### src/rtl/serial_pkg.sv
// serial_pkg: definitions shared by the serial transmitter and receiver.
//   WIDTH_DEF       default frame width in bits
//   COMMA_SYM       alignment / idle symbol
//   IDLE_COMMAS_DEF COMMA frames forced after reset
//   tx_state_e      transmitter FSM encoding (SYNC, ACTIVE)
package serial_pkg;
  localparam int         WIDTH_DEF       = 8;
  localparam logic [7:0] COMMA_SYM       = 8'hBC;
  localparam int         IDLE_COMMAS_DEF = 4;

  typedef enum logic {
    SYNC   = 1'b0,
    ACTIVE = 1'b1
  } tx_state_e;
endpackage

### src/rtl/paralelo_serial_tx.sv
// paralelo_serial_tx: parallel-to-serial transmitter, one bit per clk_32f
// cycle, WIDTH-bit frames sent LSB first. After reset it sends IDLE_COMMAS
// COMMA frames, then sends user bytes offered on ready and fills every empty
// frame with COMMA.
//
// Ports:
//   clk_32f     in   bit clock, rising edge
//   reset       in   synchronous, active-high
//   data_in     in   byte to transmit
//   valid_in    in   data_in valid, sampled only while ready is high
//   ready       out  combinational, last bit cycle of a frame that may carry data
//   data_out    out  registered serial bit
//   active_tx   out  registered, high once the sync run is complete
//   frames_sent out  (only with TX_FRAME_CNT_EN) saturating count of data frames
//
// Build option: define TX_FRAME_CNT_EN to add the frames_sent counter.
module paralelo_serial_tx
  import serial_pkg::*;
#(
  parameter int               WIDTH       = WIDTH_DEF,
  parameter logic [WIDTH-1:0] COMMA       = COMMA_SYM,
  parameter int               IDLE_COMMAS = IDLE_COMMAS_DEF
) (
  input  logic             clk_32f,
  input  logic             reset,
  input  logic [WIDTH-1:0] data_in,
  input  logic             valid_in,
  output logic             ready,
  output logic             data_out,
  output logic             active_tx
`ifdef TX_FRAME_CNT_EN
  ,
  output logic [15:0]      frames_sent
`endif
);

  localparam int CW = (WIDTH > 1) ? $clog2(WIDTH) : 1;
  localparam logic [CW-1:0] LAST_BIT = CW'(WIDTH - 1);

  tx_state_e        state, state_nxt;
  logic [CW-1:0]    bit_cnt;
  logic [3:0]       comma_cnt, comma_nxt;
  logic [WIDTH-1:0] frame_reg, frame_nxt;
  logic             boundary;
  logic             sync_done;
  logic             load_data;

  assign boundary  = (bit_cnt == LAST_BIT);
  assign sync_done = (comma_cnt == 4'(IDLE_COMMAS));

  // FSM state register
  always_ff @(posedge clk_32f) begin
    if (reset) state <= SYNC;
    else       state <= state_nxt;
  end

  // Next state, next frame and ready. The last sync boundary already uses
  // the data rule, so the first user byte can follow the commas with no gap.
  always_comb begin
    state_nxt = state;
    comma_nxt = comma_cnt;
    frame_nxt = frame_reg;
    load_data = 1'b0;
    ready     = boundary && ((state == ACTIVE) || sync_done);
    if (ready) begin
      state_nxt = ACTIVE;
      load_data = valid_in;
      frame_nxt = valid_in ? data_in : COMMA;
    end else if (boundary) begin
      frame_nxt = COMMA;
      comma_nxt = comma_cnt + 4'd1;
    end
  end

  // Datapath: serializer, bit counter, sync comma counter
  always_ff @(posedge clk_32f) begin
    if (reset) begin
      data_out  <= 1'b0;
      active_tx <= 1'b0;
      bit_cnt   <= '0;
      comma_cnt <= 4'd1;   // frame loaded at reset is the first comma
      frame_reg <= COMMA;
    end else begin
      data_out  <= frame_reg[bit_cnt];
      active_tx <= (state_nxt == ACTIVE);
      bit_cnt   <= boundary ? '0 : bit_cnt + CW'(1);
      comma_cnt <= comma_nxt;
      frame_reg <= frame_nxt;
    end
  end

`ifdef TX_FRAME_CNT_EN
  always_ff @(posedge clk_32f) begin
    if (reset)
      frames_sent <= 16'd0;
    else if (load_data && (frames_sent != 16'hFFFF))
      frames_sent <= frames_sent + 16'd1;
  end
`endif

endmodule

### config.mk
export PLATFORM = ihp-sg13g2
export DESIGN_NAME = paralelo_serial_tx
export DESIGN_NICKNAME = d
export VERILOG_FILES = /design/src/rtl/serial_pkg.sv /design/src/rtl/paralelo_serial_tx.sv
export SDC_FILE = /design/constraint.sdc
export NUM_CORES = 1
export LEC_CHECK = 0
export ABC_CLOCK_PERIOD_IN_PS = 2400
export BUFFER_PORTS_ARGS = -buffer_cell sg13g2_buf_2
export CAP_MARGIN = 5
export CORE_MARGIN = 25
export CORE_UTILIZATION = 30
export CTS_CLUSTER_DIAMETER = 40
export CTS_CLUSTER_SIZE = 8
export DETAILED_ROUTE_END_ITERATION = 12
export PLACE_DENSITY = 0.54
export SLEW_MARGIN = 20
export SYNTH_ARGS = -nofsm -noshare
export SYNTH_HDL_FRONTEND = slang
export SYNTH_SLANG_ARGS = --single-unit
### constraint.sdc
create_clock -name clk_32f -period 2.4 [get_ports clk_32f]
set_input_delay 0.24 -clock clk_32f [delete_from_list [all_inputs] [get_ports clk_32f]]
set_output_delay 0.24 -clock clk_32f [all_outputs]
set_load 0.05 [all_outputs]
==> results of run 1 <==
cell type report:
class | count | area (µm²)
fillers | 320 | 3070
inverters | 7 | 38.1
multi-input cells | 58 | 624
flip-flops and latches | 17 | 833
clock inverters | 3 | 16.3
repair buffers | 18 | 154
tie cells | 17 | 123
clock buffers | 5 | 72.6
through the flow:
stage	util, %	instance area, µm²	setup slack, ps
6_report	37.7	1860	1290
5_1_grt	37.7	1860	1150
3_5_place_dp	35.9	1770	1340
4_1_cts	37.7	1860	1260
2_1_floorplan	-	1720	1320
3_3_place_gp	35.9	1770	1360
worst max-delay path, delay by kind of cell, from the launching register on:
kind	cells	cell delay, ps
simple gates	2	250
buf+inv	1	160
flops	1	280
report_power, final:
part	total, W	internal, W	switching, W
logic	0.0000282	0.0000136	0.0000145
clock network	0.000149	0.0000802	0.0000690
registers	0.000380	0.000375	0.00000502
total	0.000558	0.000469	0.0000885
synthesized netlist by cell type, types with 2 or more instances:
| cell | instances | area (µm²) |
|---|---|---|
| nor2_1 | 9 | 65.3 |
| nand2b_1 | 5 | 45.4 |
| nor2b_1 | 2 | 18.1 |
| dfrbpq_1 | 17 | 833 |
| a21oi_1 | 6 | 54.4 |
| buf_1 | 3 | 21.8 |
| xnor2_1 | 2 | 29.0 |
| a21o_1 | 6 | 76.2 |
| nand4_1 | 9 | 98.0 |
| nor3_1 | 2 | 18.1 |
| nand2_1 | 4 | 29.0 |
| xor2_1 | 3 | 43.5 |
| inv_1 | 7 | 38.1 |
| mux2_1 | 2 | 36.3 |
| nand3_1 | 2 | 18.1 |
per-layer routing:
layer   global-route usage, %  up-vias
Metal2                   6.83      304
Metal5                      0        -
Metal3                   4.27        4
Metal4                      0        0
Metal1                      -      368
worst min path at each step:
stage	start	endpoint	slack (ps)	depth (start not counted)
after floorplan	frame_reg[0]	frame_reg[0]	280	2
after global placement	frame_reg[1]	frame_reg[1]	290	2
after detailed placement	frame_reg[1]	frame_reg[1]	300	2
after CTS	reset	frame_reg[1]	230	2
after global routing	reset	frame_reg[1]	240	2
final	reset	frame_reg[1]	230	2
logic make-up (layout without fill, tap and decap cells):
group / Yosys count / after routing / share of synthesized area [%]
simple gates: 37 / 37 / 21.0
compound gates: 13 / 13 / 8.69
flops: 17 / 17 / 51.8
other cells: 1 / 17 / 0.451
mux: 3 / 3 / 4.63
xor+xnor: 5 / 5 / 4.51
buf+inv: 13 / 33 / 8.92
layout by cell type (no fill, tap or decap), drive strengths merged, types with 4 or more instances in the layout:
cell type / n
tiehi: 17
inv: 10
nand2b: 5
a21oi: 6
nor2: 9
nand4: 9
nand2: 4
dfrbpq: 17
a21o: 6
buf: 23
==> results.json, run 1 <==
{
  "status": "finished, final reports clean",
  "wl_per_cell_um": 21.0,
  "yosysSeqAreaShare_pct": 51.8,
  "diodes": 0,
  "avgSynthCellArea_um2": 18.1,
  "r2r_end": "frame_reg[5]",
  "period_needed_ps": 1110,
  "fin_crit_sh_pct": 46.5,
  "ys_seq_elements": 17,
  "netlist_area_mm2": 0.00161,
  "cp-end-kind": "primary output",
  "power.density_mw_per_mm2": 300,
  "area_growth_pct": 15.8,
  "drv_slew": 0,
  "yosys_most_used_dff": "dfrbpq_1",
  "critPathLaunch": "bit_cnt[0]",
  "die_w_um": 123,
  "hold_viol_final": 0,
  "drtPass1Iterations": 4,
  "drv_fanout": 0,
  "nets": 135,
  "clk_pin_slew_ps": 40,
  "crit_type": "register to primary output",
  "dp_hpwl_um": 2100,
  "cts_tree": "built",
  "clock_sinks": 17,
  "skew_ps": 2.55,
  "setup_tns_ps": 0,
  "cp_slowest_stage_delay_ps": 280,
  "power.total_w": 0.000558,
  "dieArea_mm2": 0.0152,
  "ant_nets": 0,
  "hold_class": "primary input to register",
  "cts_root_buf": "buf_4",
  "cts_max_level": 2,
  "start_kind": "register",
  "vias": 676,
  "largest_reg_flops": 8,
  "gr-total-overflow": 0,
  "worst_pin_slew_ps": 169,
  "rsz0062_at_grt": "false",
  "tapCellCount": 0,
  "ys_warn_count": 1,
  "portBuffers": 13,
  "drive_above_1_share_pct": 16.0,
  "core_area_mm2": 0.00493,
  "ctsHoldBuffers": 0,
  "slew_headroom_pct": 93.2,
  "drt-metal2-wl_um": 1490,
  "cp-endpoint": "ready",
  "post-place-cells": 117,
  "wl_metal3_um": 1130,
  "antenna_found_initial": 0,
  "path_cells": "nand3_1 > nor2_1 > buf_2",
  "drt_iter0_markers": 33,
  "slowest_stage": "dfrbpq_1",
  "grt_usage_pct": 2.70,
  "vias_per_cell": 5.41,
  "final_cells": 125,
  "post_synth_num_cell_types": 25,
  "cts_buffers": 5,
  "required_ps": 2160,
  "drc": 0,
  "grt_max_degree": 9,
  "row_count": 18,
  "clk_latency_ps": 190,
  "die_y_um": 123,
  "ios": 14,
  "p_leak_nw": 196,
  "reg2regPathDepth": 4,
  "arrival_ps": 870,
  "grt_pass1_vias": 703,
  "fmax_mhz": 897,
  "critPathMaxFanout": 8,
  "clk_path_buf_depth": 2,
  "syn_inst": 89,
  "grt_pass1_wl_um": 4420,
  "routed_wirelength_um": 2630,
  "gp_congestion": 0.460,
  "metal4_length_um": 7,
  "r2r_slack_ps": 1330,
  "initial_core_util_pct": 32.6,
  "r2r-start": "bit_cnt[0]",
  "ir_drop_uv": 1480,
  "top_layer_used": "Metal4",
  "holdWs_ps": 235,
  "cts-resized-gates": 0,
  "post-cts-setup-buffers": 0,
  "drv_cap": 0,
  "finalSetupViolCount": 0
}
(Power assumes the default switching activity.)
==> run 2: changes to the inputs <==
--- a/config.mk
+++ b/config.mk
@@ -5,7 +5,8 @@
 export SDC_FILE = /design/constraint.sdc
 export NUM_CORES = 1
 export LEC_CHECK = 0
-export ABC_CLOCK_PERIOD_IN_PS = 2400
+export ABC_AREA = 1
+export ABC_CLOCK_PERIOD_IN_PS = 1000
 export BUFFER_PORTS_ARGS = -buffer_cell sg13g2_buf_2
 export CAP_MARGIN = 5
 export CORE_MARGIN = 25
@@ -13,7 +14,7 @@
 export CTS_CLUSTER_DIAMETER = 40
 export CTS_CLUSTER_SIZE = 8
 export DETAILED_ROUTE_END_ITERATION = 12
-export PLACE_DENSITY = 0.54
+export PLACE_DENSITY = 0.56
 export SLEW_MARGIN = 20
 export SYNTH_ARGS = -nofsm -noshare
 export SYNTH_HDL_FRONTEND = slang
==> constraint.sdc (replaced) <==
create_clock -name clk_32f -period 1 [get_ports clk_32f]
set_input_delay 0.1 -clock clk_32f [delete_from_list [all_inputs] [get_ports clk_32f]]
set_output_delay 0.1 -clock clk_32f [all_outputs]
set_load 0.05 [all_outputs]
==> results.json, run 2 <==
{
  "setup_tns_ps": 0,
  "post_synth_num_cell_types": 17,
  "drt_iter0_markers": 40,
  "grt_usage_pct": 2.79,
  "finalSetupViolCount": 0,
  "dieArea_mm2": 0.0150,
  "power.density_mw_per_mm2": 690,
  "diodes": 0,
  "swShare_pct": 16.2,
  "ff_latch_area_um2": 835,
  "critPathMaxFanout": 5,
  "yosys.area.top_type_share_pct": 53.1,
  "p_int_w": 0.00112,
  "yosys_most_used_dff": "dfrbpq_1",
  "cts_buffers": 5,
  "initial_core_util_pct": 32.3,
  "design_area_mm2": 0.00194,
  "tapCellCount": 0,
  "dp_slack_ps": 72.8,
  "layout_commonest_cell": "nand2_1",
  "clk_latency_ps": 190,
  "dp_hpwl_um": 2070,
  "fmax_mhz": 1100,
  "cts_max_level": 2,
  "grt_pass1_wl_um": 4330,
  "r2r_slack_ps": 110,
  "clk_pin_slew_ps": 40,
  "drtPass1Iterations": 4,
  "multi_input_area_um2": 659,
  "comb_power_share_pct": 5.5,
  "vias": 727,
  "ys_warn_count": 1,
  "ant_nets": 0,
  "cts_tree": "built",
  "synth_commonest_cells": "nand2_1 (24), dfrbpq_1 (17), nor2_1 (17)",
  "cts_root_buf": "buf_4",
  "whs_path_depth": 2,
  "ios": 14,
  "largest_reg_flops": 8,
  "antenna_found_initial": 0,
  "portBuffers": 13,
  "die_w_um": 122,
  "r2r_end": "frame_reg[0]",
  "slew_headroom_pct": 93.3,
  "drc": 0,
  "gp_congestion": 0.460,
  "r2r-start": "bit_cnt[1]",
  "period_needed_ps": 913,
  "drive_above_1_share_pct": 20.8,
  "syn_inst": 108,
  "die_y_um": 122,
  "grt_max_degree": 9,
  "drv_cap": 0,
  "ctsHoldBuffers": 0,
  "clkPwrFrac_pct": 26.8,
  "worst_pin_slew_ps": 168,
  "dpl_cell_area_mm2": 0.00181,
  "start_kind": "register",
  "gr-total-overflow": 0,
  "cp-end-kind": "primary output",
  "grt_pass1_vias": 776,
  "holdWs_ps": 61.9,
  "fin_crit_sh_pct": 91.3,
  "skew_ps": 4.07,
  "yosys-top-cells-area": "dfrbpq_1 (53%), nand2_1 (11%), nor2_1 (7.9%), a21oi_1 (6.4%), inv_1 (3.5%)",
  "core_area_mm2": 0.00487,
  "drv_slew": 0,
  "reg2regPathDepth": 6,
  "area_growth_pct": 23.6,
  "row_count": 18,
  "synth_most_common_cell": "nand2_1",
  "crit_type": "register to primary output",
  "critPathLaunch": "bit_cnt[1]",
  "required_ps": 900,
  "arrival_ps": 810,
  "ir_drop_uv": 4900,
  "wl_per_cell_um": 17.6,
  "final_cell_mix": "nand2_1 (24), nor2_1 (17), tiehi (17)",
  "final.setup.worst_slack_ps": 87.2,
  "ys_seq_elements": 17,
  "yosysSeqAreaShare_pct": 53.1,
  "cp-endpoint": "ready",
  "drv_fanout": 0,
  "clk_path_buf_depth": 2,
  "hold_viol_final": 0,
  "pwr-share-seq_pct": 67.7,
  "nets": 159,
  "vias_per_cell": 4.88,
  "yosys.area.top_type": "dfrbpq_1",
  "avgSynthCellArea_um2": 14.5,
  "hold_class": "primary input to register",
  "status": "finished, final reports clean",
  "p_leak_nw": 187,
  "fillers": 329,
  "routed_wirelength_um": 2620,
  "clock_sinks": 17,
  "net-switching-power_w": 0.000217,
  "netlist_area_mm2": 0.00157,
  "rsz0062_at_grt": "false"
}
==> run 2: final cells by class <==
type,count,area share [%]
inverter,11,3.37
timing repair buffer,18,8.70
clock inverter,3,0.842
tie,17,6.36
multi-input combinational,78,34.0
sequential,17,43.0
clock buffer,5,3.74
==> run 2: metal layers <==
metal	track usage [%]	up-vias	wire length, µm
Metal5	0	-	0
Metal4	0	0	21
Metal3	4.01	7	1080
Metal2	7.59	304	1520
Metal1	-	416	-
==> run 2: worst min path at each step <==
stage	startpoint	end
2_1_floorplan	data_in[4]	frame_reg[4]
3_3_place_gp	reset	bit_cnt[1]
3_5_place_dp	reset	bit_cnt[1]
4_1_cts	reset	bit_cnt[1]
5_1_grt	reset	bit_cnt[1]
6_report	reset	bit_cnt[1]
==> run 2: worst max-delay path, stage by stage, from the launching register on <==
cell and delay, ps:
dfrbpq_1 210, nand2_2 70, nor2_2 110, nand2_2 100
inv_2 40, buf_8 80
==> run 2: power groups by stage <==
stage / Sequential, W / Combinational (W) / Clock, W
floorplan: 0.000922 / 0.0000388 / 0
global placement: 0.000914 / 0.0000732 / 0
detailed placement: 0.000914 / 0.0000730 / 0
CTS: 0.000904 / 0.0000732 / 0.000374
global route: 0.000905 / 0.0000835 / 0.000405
finish: 0.000905 / 0.0000736 / 0.000359
==> run 2: per-stage QoR <==
| stage | util [%] | total power [W] | cells |
|---|---|---|---|
| after CTS | 39.1 | 0.00135 | 146 |
| after global placement | 37.2 | 0.000987 | 138 |
| final | 39.9 | 0.00134 | 149 |
| after floorplan | - | 0.000961 | 124 |
| after global routing | 39.9 | 0.00139 | 149 |
| after detailed placement | 37.2 | 0.000987 | 138 |
==> run 2: cell families (layout without fill, tap and decap cells) <==
group	count (synthesis)	after routing	share of synthesized area, %
compound gates	12	12	6.94
xor+xnor	1	1	0.925
buf+inv	12	37	4.51
flops	17	17	53.1
other cells	1	17	0.462
simple gates	65	65	34.1
==> run 2: what timing repair did <==
item | CTS | global route
gates resized for setup | 1 | 4
endpoints found under the setup margin | 1 | 9
setup buffers | 0 | 3
pin swaps | 0 | 1
==> run 3: changes to the inputs <==
--- a/config.mk
+++ b/config.mk
@@ -10,11 +10,11 @@
 export BUFFER_PORTS_ARGS = -buffer_cell sg13g2_buf_2
 export CAP_MARGIN = 5
 export CORE_MARGIN = 25
-export CORE_UTILIZATION = 30
+export CORE_UTILIZATION = 29
 export CTS_CLUSTER_DIAMETER = 40
 export CTS_CLUSTER_SIZE = 8
 export DETAILED_ROUTE_END_ITERATION = 12
-export PLACE_DENSITY = 0.56
+export PLACE_DENSITY = 0.54
 export SLEW_MARGIN = 20
 export SYNTH_ARGS = -nofsm -noshare
 export SYNTH_HDL_FRONTEND = slang
==> results.json, run 3 (synthesis gave the netlist of run 2 again) <==
{
  "status": "finished, final reports clean",
  "antenna_found_initial": 0,
  "required_ps": 900,
  "drv_fanout": 0,
  "drive_above_1_share_pct": 22.0,
  "cts_tree": "built",
  "vias": 719,
  "clk_path_buf_depth": 2,
  "grt_pass1_wl_um": 4430,
  "hold_viol_final": 0,
  "p_leak_nw": 209,
  "gp_congestion": 0.444,
  "ios": 14,
  "r2r_slack_ps": 90,
  "vias_per_cell": 4.79,
  "drv_slew": 0,
  "clk_latency_ps": 190,
  "die_w_um": 124,
  "portBuffers": 13,
  "wl_per_cell_um": 17.9,
  "initial_core_util_pct": 30.0,
  "comb_power_share_pct": 5.5,
  "power.total_w": 0.00134,
  "diodes": 0,
  "finalSetupViolCount": 0,
  "grt_pass1_vias": 706,
  "largest_reg_flops": 8,
  "core_area_mm2": 0.00524,
  "setup_tns_ps": 0,
  "design_area_mm2": 0.00197,
  "pwr-share-seq_pct": 67.3,
  "power.density_mw_per_mm2": 684,
  "drt_iter0_markers": 38,
  "clk_pin_slew_ps": 40,
  "period_needed_ps": 914,
  "routed_wirelength_um": 2680,
  "ant_nets": 0,
  "holdWs_ps": 66.2,
  "p_int_w": 0.00112,
  "slew_headroom_pct": 92.9,
  "fin_crit_sh_pct": 91.4,
  "skew_ps": 1.49,
  "arrival_ps": 810,
  "start_kind": "register",
  "grt_max_degree": 9,
  "dieArea_mm2": 0.0153,
  "dp_hpwl_um": 2080,
  "tapCellCount": 0,
  "dpl_cell_area_mm2": 0.00181,
  "cts_buffers": 5,
  "cts_max_level": 2,
  "final_cell_mix": "nand2_1 (24), nor2_1 (17), tiehi (17)",
  "net-switching-power_w": 0.000223,
  "area_growth_pct": 25.2,
  "fillers": 361,
  "cts_root_buf": "buf_4",
  "cp-end-kind": "primary output",
  "rsz0062_at_grt": "false",
  "clock_sinks": 17,
  "drv_cap": 0,
  "layout_commonest_cell": "nand2_1",
  "crit_type": "register to primary output",
  "gr-total-overflow": 0,
  "grt_usage_pct": 2.72,
  "worst_pin_slew_ps": 177,
  "fmax_mhz": 1090,
  "hold_class": "primary input to register",
  "drc": 0,
  "drtPass1Iterations": 2,
  "clkPwrFrac_pct": 27.2,
  "critPathMaxFanout": 4,
  "swShare_pct": 16.6,
  "nets": 160,
  "die_y_um": 124,
  "row_count": 19,
  "ir_drop_uv": 11000
}
## run 3: cell count changes in the layout (fill, tap and decap cells not counted)
cell / previous run / this run
dfrbpq_2: 1 / 2
inv_1: 11 / 12
dfrbpq_1: 16 / 15
inv_2: 3 / 2
buf_1: 5 / 4
buf_2: 12 / 13
buf_8: 1 / 2
## run 3: critical path, cell delays in order, from the launching register on
cell and delay [ps]:
dfrbpq_2 210, inv_1 50, nor2_2 70, nand2_2 60, nand2_2 50, nand2_2 70
inv_2 40, buf_8 80
## run 3: final cells by class
type                            count  area [µm²]  share of cell area [%]
Clock inverter                      3        16.3                   0.831
Tie cell                           17         123                    6.28
Sequential cell                    17         836                    42.6
Timing Repair Buffer               19         194                    9.88
Clock buffer                        5        72.6                    3.69
Inverter                           11        63.5                    3.23
Multi-Input combinational cell     78         659                    33.5
## run 3: power by group through the flow
stage	combinational (W)	sequential, W	clock (W)
final	0.0000734	0.000905	0.000366
after global routing	0.0000839	0.000905	0.000410
after CTS	0.0000729	0.000904	0.000378
after detailed placement	0.0000727	0.000914	0
after global placement	0.0000729	0.000914	0
after floorplan	0.0000388	0.000922	0
## run 3: per-stage QoR
| stage | std cells | setup WS, ps | util, % |
|---|---|---|---|
| 3_5_place_dp | 138 | 73.7 | 34.5 |
| 2_1_floorplan | 124 | 152 | - |
| 5_1_grt | 150 | 6.81 | 37.5 |
| 6_report | 150 | 86.1 | 37.5 |
| 3_3_place_gp | 138 | 92.6 | 34.5 |
| 4_1_cts | 146 | 13.6 | 36.3 |
## run 3: final timing paths
check               startpoint           end  cells past startpoint
hold reg to reg   frame_reg[0]  frame_reg[0]                      2
setup / recovery  comma_cnt[2]         ready                      7
setup reg to reg  comma_cnt[2]  frame_reg[0]                      9
hold / removal           reset    bit_cnt[1]                      2
## run 3: metal layers
metal | share of wire (%) | up-vias | GRT usage, % | wire length, µm
Metal1 | - | 415 | - | -
Metal2 | 60 | 300 | 7.23 | 1620
Metal3 | 40 | 4 | 4.02 | 1060
Metal4 | 0.15 | 0 | 0 | 4
Metal5 | 0 | - | 0 | 0
## run 3: what timing repair did
item / in CTS / in global routing
resized for setup: 1 / 4
pin swaps: 0 / 1
hold buffers: 0 / 0
setup buffers: 0 / 4
endpoints found under the setup margin: 1 / 2
